[config.mk]
export PLATFORM = asap7
export DESIGN_NAME = spi_serializer_gen
export DESIGN_NICKNAME = d
export VERILOG_FILES = /design/src/rtl/spi_serializer_gen.sv
export SDC_FILE = /design/constraint.sdc
export NUM_CORES = 1
export LEC_CHECK = 0
export BUFFER_PORTS_ARGS = -buffer_cell BUFx2_ASAP7_75t_R
export CAP_MARGIN = 10
export CORE_ASPECT_RATIO = 0.7
export CORE_UTILIZATION = 55
export CORNER = BC
export DETAILED_ROUTE_END_ITERATION = 16
export GPL_TIMING_DRIVEN = 0
export PLACE_DENSITY_LB_ADDON = 0.2
export SYNTH_ARGS = -nofsm -noshare
export SYNTH_HDL_FRONTEND = slang
export SYNTH_SLANG_ARGS = --single-unit
export TNS_END_PERCENT = 100
[constraint.sdc]
# times in ps, capacitances in fF
create_clock -name clk -period 480 [get_ports clk]
set_input_delay 120 -clock clk [delete_from_list [all_inputs] [get_ports clk]]
set_output_delay 120 -clock clk [all_outputs]
set_load 5 [all_outputs]
[src/rtl/spi_serializer_gen.sv]
// SPI master transmit serializer fed from a show-ahead FIFO (CPHA=0, CPOL/bit order configurable).
// Optional MISO capture path enabled by defining SPI_MISO_CAPTURE_EN.
module spi_serializer_gen #(
  parameter int unsigned DATA_WIDTH = 8,
  parameter int unsigned CLK_DIV    = 2,
  parameter bit          LSB_FIRST  = 1'b0,
  parameter bit          CPOL       = 1'b0
) (
  input  logic                  clk,
  input  logic                  rst_n,
  input  logic                  empty,
  input  logic [DATA_WIDTH-1:0] read_data,
`ifdef SPI_MISO_CAPTURE_EN
  input  logic                  miso,
  output logic [DATA_WIDTH-1:0] rx_data,
  output logic                  rx_valid,
`endif
  output logic                  read_en,
  output logic                  sclk,
  output logic                  mosi,
  output logic                  cs_n,
  output logic                  busy,
  output logic                  done
);

  localparam int unsigned BCW = $clog2(DATA_WIDTH + 1);
  localparam logic [BCW-1:0] BC_FULL  = BCW'(DATA_WIDTH);
  localparam logic [BCW-1:0] BC_LAST  = BCW'(1);
  localparam logic [7:0]     DIV_LAST = 8'(CLK_DIV - 1);

  typedef enum logic [1:0] {
    IDLE,
    LOAD,
    SHIFT,
    COMPLETE
  } state_t;

  state_t                state;
  logic [DATA_WIDTH-1:0] shift_reg;
  logic [BCW-1:0]        bit_counter;
  logic [7:0]            div_cnt;

  logic                  first_bit;
  logic                  next_bit;
  logic [DATA_WIDTH-1:0] shifted;
  logic                  div_wrap;

`ifdef SPI_MISO_CAPTURE_EN
  logic [DATA_WIDTH-1:0] rx_shift;
  logic [DATA_WIDTH-1:0] rx_next;
`endif

  // Output end of the shift register depends on bit order; the register
  // always moves toward that end so the next bit is its neighbour.
  always_comb begin
    if (LSB_FIRST) begin
      first_bit = read_data[0];
      next_bit  = shift_reg[1];
      shifted   = shift_reg >> 1;
    end else begin
      first_bit = read_data[DATA_WIDTH-1];
      next_bit  = shift_reg[DATA_WIDTH-2];
      shifted   = shift_reg << 1;
    end
  end

`ifdef SPI_MISO_CAPTURE_EN
  always_comb begin
    if (LSB_FIRST) rx_next = {miso, rx_shift[DATA_WIDTH-1:1]};
    else           rx_next = {rx_shift[DATA_WIDTH-2:0], miso};
  end
`endif

  assign div_wrap = (div_cnt == DIV_LAST);

  always_ff @(posedge clk) begin
    if (!rst_n) begin
      state       <= IDLE;
      read_en     <= 1'b0;
      done        <= 1'b0;
      busy        <= 1'b0;
      cs_n        <= 1'b1;
      sclk        <= CPOL;
      mosi        <= 1'b0;
      shift_reg   <= '0;
      bit_counter <= '0;
      div_cnt     <= '0;
`ifdef SPI_MISO_CAPTURE_EN
      rx_shift    <= '0;
      rx_data     <= '0;
      rx_valid    <= 1'b0;
`endif
    end else begin
      read_en  <= 1'b0;
      done     <= 1'b0;
`ifdef SPI_MISO_CAPTURE_EN
      rx_valid <= 1'b0;
`endif
      case (state)
        IDLE: begin
          if (!empty) begin
            state   <= LOAD;
            read_en <= 1'b1;
            busy    <= 1'b1;
            cs_n    <= 1'b0;
          end
        end

        LOAD: begin
          state       <= SHIFT;
          shift_reg   <= read_data;
          mosi        <= first_bit;
          bit_counter <= BC_FULL;
          div_cnt     <= '0;
        end

        SHIFT: begin
          if (div_wrap) begin
            div_cnt <= '0;
            sclk    <= ~sclk;
            if (sclk == CPOL) begin
              // Leading edge: slave samples here, so mosi must stay put.
`ifdef SPI_MISO_CAPTURE_EN
              rx_shift <= rx_next;
`endif
            end else begin
              shift_reg   <= shifted;
              mosi        <= next_bit;
              bit_counter <= bit_counter - 1'b1;
              if (bit_counter == BC_LAST) begin
                state <= COMPLETE;
                done  <= 1'b1;
`ifdef SPI_MISO_CAPTURE_EN
                rx_data  <= rx_shift;
                rx_valid <= 1'b1;
`endif
              end
            end
          end else begin
            div_cnt <= div_cnt + 8'd1;
          end
        end

        COMPLETE: begin
          if (!empty) begin
            state   <= LOAD;
            read_en <= 1'b1;
          end else begin
            state <= IDLE;
            busy  <= 1'b0;
            cs_n  <= 1'b1;
            mosi  <= 1'b0;
          end
        end

        default: state <= IDLE;
      endcase
    end
  end

endmodule
==> metrics.txt, run 1 <==
slew margin rel. 0.839; Synth cell types 31; GR Overflow Total 0; Post-Syn Area 22.7 um2; worst-skew pair later-pin latency approximately 38 ps; Crit. End Element primary output; CTS Buffer Depth 2; Critical Path AT ~130 ps; worst min-delay path class reg2reg; Initial Util 0.580; unrepaired setup endpoints after global routing false; VDD IR max between 2000 and 2500 uV; via/cell ratio 7.26; HPWL after DPL approximately 350 um; DR WL/cell 1.93 um; Worst-path clk slew 34 ps; Hold Violations, Final 0; DIE HEIGHT roughly 7.4 um; RR Startpoint div_cnt[4]; CP Launch Type flip-flop; Slew Viols, Final 0; Pre-antenna DRT Iters 3; gpl congestion 0.565; final worst-path cycle share 0.526; Area Overhead vs Synth 11.3%; most frequent cells in the layout DFFHQNx1 (27), INVx1 (26), BUFx2 (25), OA21x2 (24), OA211x2 (15); Post-CTS Setup Inserts 0; max_cap viols 0; GRT Total Usage 0.0863; Final Net Count between 200 and 250; vias between 1500 and 2000; die area 71.3 um2; antenna-violating nets left 0; vias in the first global route about 1700; H-tree Lvls 1; root buf cell BUFx2; Required @ worst endpoint ~360 ps; largest net degree at the start of global routing 15; Post-Syn Nets 196; Antenna Cells 0; Tmin final between 200 and 300 ps; Final setup viols 0; row count 19; clk_skew 2.99 ps; Hold-fix buffers, CTS 0; Post-Synthesis Cells 185; syn_area_per_cell about 0.12 um2; I/O pins 17; Die Wd 9.67 um; worst setup path category reg2out; dpl cells 239; core area 39.1 um2; DRC Markers 0; reg2reg setup slack 303 ps; Achievable Freq slightly below 4000 MHz; CTS tree done; DRT iter0 DRCs 53; Hold Crit Start cs_n; Detailed Route WL 470 um; Final Non-Filler Cells 243; sequential area share after synthesis 0.347; Lkg Pwr ~16 nW; first-pass GRT wire length 759 um; post-route setup TNS 0 ps; warnings from Yosys 1; Slew @ Worst Pin 51.4 ps; CTS sink count 27; worst-path fanout max 5; post-CTS sizing 0; pwr dens 7520 mW/mm2; IO Port Bufs 16; max reg flops 8; commonest non-fill, non-tap cell in the layout DFFHQNx1; status completed; TritonCTS Buffers 3; CP startpoint sclk; Synth Register Bits 27; layout cell share with drive strength beyond 1 0.410
## critical path, cell delays in order, from the launching register on
cell      delay (ps)
DFFHQNx1          48
INVx1             21
BUFx2             24
## report_power, final
part | switching, mW | internal, mW | total [mW]
logic | 0.0303 | 0.0261 | 0.0565
clock network | 0.0263 | 0.0112 | 0.0375
registers | 0.00299 | 0.0926 | 0.0956
total | 0.0596 | 0.130 | 0.190
## synth_stat cells
master | n | area [um2]
AND4x1 | 6 | 0.612
AO211x2 | 1 | 0.233
AOI21x1 | 2 | 0.233
AO32x1 | 1 | 0.117
AND3x1 | 14 | 1.22
NAND2x1 | 8 | 0.700
OAI21x1 | 7 | 0.816
OR4x2 | 1 | 0.117
AOI211x1 | 1 | 0.175
BUFx6f | 3 | 0.437
DFFHQNx1 | 27 | 7.87
OR4x1 | 3 | 0.306
NOR2x1 | 5 | 0.437
AO21x1 | 9 | 0.787
INVx1 | 26 | 1.14
INVx6 | 1 | 0.117
BUFx4f | 3 | 0.350
BUFx3 | 1 | 0.0875
OA211x2 | 15 | 1.75
AND5x1 | 2 | 0.233
XNOR2x2 | 1 | 0.160
AND2x2 | 6 | 0.525
BUFx2 | 5 | 0.365
OA21x2 | 24 | 2.45
AOI221x1 | 1 | 0.204
NOR3x1 | 1 | 0.160
OR2x2 | 1 | 0.0875
OR3x1 | 5 | 0.437
OR5x1 | 3 | 0.350
INVx2 | 1 | 0.0583
AND4x2 | 1 | 0.117
## cells by family (layout without fill, tap and decap cells)
logic type                Yosys count  after routing  synth area share
AOI/OAI and AO/OA                  61             61             0.299
buffers and inverters              40             60             0.113
xor gates and xnor gates            1              1           0.00708
DFF                                27             27             0.347
and+or+nand+nor                    56             56             0.234
## routing by layer
metal | up-vias | GRT usage | share of wire | wire length (um)
M7 | - | 0 | 0 | 0
M6 | 0 | 0 | 0 | 0
M5 | 0 | 0.0109 | 0.017 | 8
M4 | 16 | 0.0301 | 0.11 | 53
M3 | 130 | 0.173 | 0.47 | 222
M2 | 924 | 0.204 | 0.40 | 187
M1 | 693 | - | - | -
## final timing paths
path / depth (start not counted) / to
setup / recovery: 2 / sclk
hold / removal: 2 / cs_n
setup reg to reg: 4 / mosi
hold reg to reg: 2 / cs_n
## final cells by class
class	count	area, um2
plain buffers	12	1.24
clock buffers	4	0.292
fillers	224	13.8
inverters	28	1.31
multi-input cells	118	12.2
flip-flops and latches	27	7.87
well taps	38	1.11
repair buffers	16	1.17
## through the flow
stage                util  hold slack [ps]  power (mW)  cell area [um2]  setup slack, ps
floorplan               -             48.7       0.146             22.7              288
global placement    0.638             50.0       0.154             24.9              271
detailed placement  0.638             50.7       0.155             24.9              268
CTS                 0.646             52.6       0.190             25.2              228
global route        0.646             54.0       0.194             25.2              225
finish              0.646             52.4       0.190             25.2              227
Note: power is estimated with default switching activity, not from simulation.
==> inputs of run 2 (changes only) <==
Settings changed: CORE_UTILIZATION 55 to 53.
Clock period 480 ps to 220 ps, I/O delays scaled along.
==> metrics.txt, run 2 (synthesis results as in run 1) <==
gpl congestion 0.560 (was 0.565); Final setup viols 0 (unchanged); Fill cells 210 (was 224); layout cell share with drive strength beyond 1 0.410 (unchanged); Initial Util 0.568 (was 0.580); first-pass GRT wire length 733 um (was 759 um); worst setup path category reg2out (unchanged); post-CTS sizing 0 (unchanged); CTS sink count 27 (unchanged); Hold-fix buffers, CTS 0 (unchanged); Slew Viols, Final 0 (unchanged); slew margin rel. 0.841 (was 0.839); vias in the first global route 1614 (was 1705); final setup margin 29.7 ps (was 227 ps); Worst-path clk slew 36 ps (was 34 ps); CP Launch Type flip-flop (unchanged); Area Overhead vs Synth 12.0% (was 11.3%); Final Net Count 217 (unchanged); max_cap viols 0 (unchanged); Crit. End Element primary output (unchanged); GRT Total Usage 0.0756 (was 0.0863); max reg flops 8 (unchanged); DRC Markers 0 (unchanged); Slew @ Worst Pin 50.9 ps (was 51.4 ps); unrepaired setup endpoints after global routing false (unchanged); status completed (unchanged); worst-path fanout max 5 (unchanged); Pre-antenna DRT Iters 4 (was 3); Lkg Pwr 16.0 nW (was 15.8 nW); clk_skew 4.50 ps (was 2.99 ps); DR WL/cell 1.86 um (was 1.93 um); worst-skew pair later-pin latency 39 ps (was 38 ps); CTS Buffer Depth 2 (unchanged); M2 wire length 181 um (was 187 um); I/O pins 17 (unchanged); final worst-path cycle share 0.865; root buf cell BUFx2 (unchanged); Post-CTS Setup Inserts 0 (unchanged); Antenna Cells 0 (unchanged); CTS tree done (unchanged); most frequent cells in the layout DFFHQNx1 (27), INVx1 (26), BUFx2 (24), OA21x2 (24), OA211x2 (15) (was DFFHQNx1 (27), INVx1 (26), BUFx2 (25), OA21x2 (24), OA211x2 (15)); Hold Violations, Final 0 (unchanged); M4 routed WL 54 um (was 53 um); core area 39.9 um2 (was 39.1 um2); DP Worst Slack 44.4 ps (was 268 ps); row count 19 (unchanged); Die Wd 9.81 um (was 9.67 um); HPWL after DPL 338 um (was 351 um); VDD IR max 5090 uV (was 2040 uV); IO Port Bufs 16 (unchanged); DIE HEIGHT 7.47 um (was 7.37 um); Required @ worst endpoint 165 ps (was 360 ps); Sequential Area 7.87 um2 (unchanged); worst min-delay path class in2reg (was reg2reg); die area 73.3 um2 (was 71.3 um2); largest net degree at the start of global routing 16 (was 15); TritonCTS Buffers 3 (unchanged); H-tree Lvls 1 (unchanged); M3 wire len 207 um (was 222 um); via/cell ratio 7.20 (was 7.26); DRT iter0 DRCs 31 (was 53); Achievable Freq between 5000 and 6000 MHz; vias 1750 (was 1763); Tmin final 190 ps; GR Overflow Total 0 (unchanged); Detailed Route WL 452 um (was 470 um); area of the multi-input gates 12.2 um2 (unchanged); antenna-violating nets left 0 (unchanged); pwr dens 17300 mW/mm2 (was 7520 mW/mm2); post-route setup TNS 0 ps (unchanged); commonest non-fill, non-tap cell in the layout DFFHQNx1 (unchanged); Critical Path AT 135 ps (was 133 ps)
run 2: cell count changes in the layout (fill, tap and decap cells not counted):
cell,previous run,this run
BUFx12,0,1
BUFx2,25,24
run 2: report_power, final:
group	switching (mW)	internal, mW
combinational	0.0657	0.0570
sequential	0.00631	0.202
clock	0.0593	0.0499
run 2: final cells by class:
class	instances	share of cell area
Inverter	28	0.0517
Clock buffer	4	0.0178
Multi-Input combinational cell	118	0.482
Buffer	12	0.0488
Tap cell	38	0.0437
Sequential cell	27	0.310
Timing Repair Buffer	16	0.0460
run 2: worst paths after layout:
kind                     start            to  slack, ps  cells after the start
hold / removal    read_data[0]  shift_reg[0]         27                      2
setup / recovery          sclk          sclk         30                      2
hold reg to reg           cs_n          cs_n         53                      2
setup reg to reg    div_cnt[4]          mosi         40                      4
run 2: stage by stage:
step | utilization | cells | hold WS (ps) | area, um2 | total power, mW
after global routing | 0.636 | 243 | 27.0 | 25.4 | 0.450
final | 0.636 | 243 | 27.1 | 25.4 | 0.440
after CTS | 0.636 | 243 | 28.1 | 25.4 | 0.439
after global placement | 0.625 | 239 | 49.7 | 24.9 | 0.336
after detailed placement | 0.625 | 239 | 51.0 | 24.9 | 0.337
after floorplan | - | 185 | 48.7 | 22.7 | 0.318
run 2: critical path: stages (launching register included):
cell and delay [ps]:
DFFHQNx1 49, INVx1 21, BUFx2 24
run 2: metal layers:
layer	global-route usage	vias up	share of wire
M7	0	-	0
M6	0	0	0
M5	0.0139	0	0.020
M4	0.0241	16	0.12
M3	0.136	119	0.46
M2	0.194	922	0.40
M1	-	693	-
==> inputs of run 3 (changes only) <==
Settings changed: ABC_AREA set to 1, CTS_CLUSTER_SIZE set to 30.
==> metrics.txt, run 3 <==
Final setup viols 0 (unchanged); unrepaired setup endpoints after global routing false (unchanged); IO Port Bufs 16 (unchanged); worst-path fanout max 10 (was 5); M2 wire length 164 um (was 181 um); CTS tree done (unchanged); dominant cell type by area after synthesis DFFHQNx1 (unchanged); core area 42.6 um2 (was 39.9 um2); M3 usage 0.128 (was 0.136); placed inst area 25.7 um2 (was 24.9 um2); largest net degree at the start of global routing 15 (was 16); pwr dens 30900 mW/mm2 (was 17300 mW/mm2); Slew Viols, Final 0 (unchanged); Total Power 0.804 mW (was 0.440 mW); Sw Ratio 0.411 (was 0.298); worst min-delay path class reg2reg (was in2reg); worst setup path category reg2reg (was reg2out); max_cap viols 0 (unchanged); clk_skew 3.41 ps (was 4.50 ps); Post-CTS Setup Inserts 0 (unchanged); syn_area_per_cell 0.118 um2 (was 0.122 um2); warnings from Yosys 1 (unchanged); Tmin final 193 ps (was 190 ps); grt M4 use 0.0189 (was 0.0241); Lkg Pwr 16.5 nW (was 16.0 nW); M2 Usage GRT 0.152 (was 0.194); Gate power share 0.535 (was 0.279); commonest cells in the netlist INVx1 (33), DFFHQNx1 (27), NAND2x1 (27), NOR2x1 (18), OAI21x1 (18) (was DFFHQNx1 (27), INVx1 (26), OA21x2 (24), OA211x2 (15), AND3x1 (14)); CTS Buffer Depth 2 (unchanged); vias 1563 (was 1750); most frequent cells in the layout INVx1 (33), NAND2x1 (27), DFFHQNx1 (27), BUFx2 (23) (was DFFHQNx1 (27), INVx1 (26), BUFx2 (24), OA21x2 (24), OA211x2 (15)); DRC Markers 0 (unchanged); antenna-violating nets left 0 (unchanged); H-tree Lvls 1 (unchanged); CP Launch Type flip-flop (unchanged); gpl congestion 0.484 (was 0.560); ys async rst share 0 (unchanged); Most Crowded Layer GR M2 (unchanged); Die Wd 9.94 um (was 9.81 um); P_int 0.473 mW (was 0.309 mW); TritonCTS Buffers 3 (unchanged); die area 75.2 um2 (was 73.3 um2); Synth cell types 26 (was 31); I/O pins 17 (unchanged); status completed (unchanged); Final Net Count 230 (was 217); VDD IR max 8180 uV (was 5090 uV); DR WL/cell 1.42 um (was 1.86 um); layout cell share with drive strength beyond 1 0.303 (was 0.410); via/cell ratio 6.06 (was 7.20); Antenna Cells 0 (unchanged); Worst-path clk slew 32 ps (was 36 ps); Primary FF master, synth DFFHQNx1 (unchanged); root buf cell BUFx2 (unchanged); M3 wire len 177 um (was 207 um); Detailed Route WL 367 um (was 452 um); DRT iter0 DRCs 24 (was 31); Slew @ Worst Pin 43.3 ps (was 50.9 ps); sequential area share after synthesis 0.336 (was 0.347); Final Cell Area 26.0 um2 (was 25.4 um2); Synth Register Bits 27 (unchanged); Pre-antenna DRT Iters 3 (was 4); Clk pwr share 0.098 (was 0.248); row count 20 (was 19); post-CTS sizing 0 (unchanged); Area Overhead vs Synth 11.2% (was 12.0%); post-synth top area share 0.336 (was 0.347); net switching power 0.331 mW (was 0.131 mW); M4 routed WL 16 um (was 54 um); HPWL after DPL 291 um (was 338 um); Initial Util 0.550 (was 0.568); Post-Syn Nets 209 (was 196); CTS sink count 27 (unchanged); Critical Path AT 222 ps (was 135 ps); post-route setup TNS 0 ps (unchanged); Sequential Power Share 0.367 (was 0.473); vias in the first global route 1504 (was 1614); post-route core utilization 0.612 (was 0.636); GR Overflow Total 0 (unchanged); most common cell in the netlist INVx1 (was DFFHQNx1); Post-Synthesis Cells 198 (was 185); DIE HEIGHT 7.56 um (was 7.47 um); commonest non-fill, non-tap cell in the layout INVx1 (was DFFHQNx1); worst-skew pair later-pin latency 37 ps (was 39 ps); max reg flops 8 (unchanged); final worst-path cycle share 0.879 (was 0.865); largest cells by area after synthesis DFFHQNx1 (34%), NAND2x1 (10%), OAI21x1 (9.0%) (was DFFHQNx1 (35%), OA21x2 (11%), OA211x2 (7.7%)); Achievable Freq 5170 MHz (was 5260 MHz); first-pass GRT wire length 638 um (was 733 um); Post-Syn Area 23.4 um2 (was 22.7 um2); Hold-fix buffers, CTS 0 (unchanged); Required @ worst endpoint 249 ps (was 165 ps); GRT Total Usage 0.0639 (was 0.0756); Hold Violations, Final 0 (unchanged); slew margin rel. 0.865 (was 0.841); Crit. End Element flip-flop (was primary output)
run 3: worst paths after layout:
path                                     end         start  depth (start not counted)  slack (ps)
worst min register to register  shift_reg[0]  shift_reg[0]                          1          37
worst max register to register  shift_reg[5]    div_cnt[0]                          8          27
worst min-delay path            shift_reg[0]  shift_reg[0]                          1          37
worst max-delay path            shift_reg[5]    div_cnt[0]                          8          27
run 3: critical path, stage by stage, from the launching register on:
cell and delay [ps]:
DFFHQNx1 52, INVx1 18, NAND2x1 12, NOR2x1 14
NAND3x2 18, OAI21x1 19, BUFx6f 23, AND2x4 18
NOR2x2 6
run 3: stage by stage:
stage | hold WS (ps) | worst slack [ps] | instances
6_report | 36.9 | 26.6 | 258
5_1_grt | 35.6 | 17.4 | 258
4_1_cts | 36.4 | 27.9 | 258
3_5_place_dp | 36.6 | 28.2 | 254
3_3_place_gp | 35.9 | 28.4 | 254
2_1_floorplan | 33.8 | 40.5 | 198
run 3: power by group through the flow:
stage	registers, mW	logic, mW	clock network [mW]
3_3_place_gp	0.302	0.425	0
2_1_floorplan	0.300	0.385	0
3_5_place_dp	0.303	0.430	0
4_1_cts	0.296	0.431	0.0807
5_1_grt	0.298	0.449	0.0853
6_report	0.295	0.430	0.0788
run 3: logic make-up after synthesis:
logic type      synth area share
simple gates               0.334
buf+inv                    0.107
xor+xnor                  0.0205
compound gates             0.202
flops                      0.336
run 3: final cells by class:
cell class	count	area, um2
tap	40	1.17
clock buffer	4	0.292
sequential	27	7.87
timing repair buffer	16	1.17
buffer	9	0.977
inverter	34	1.53
multi-input combinational	128	13.0
fill	242	16.5
run 3: per-layer routing:
layer  vias up  part of all wire
M7           -                 0
M6           0                 0
M5           0             0.022
M4          12             0.044
M3          40              0.48
M2         851              0.45
M1         660                 -
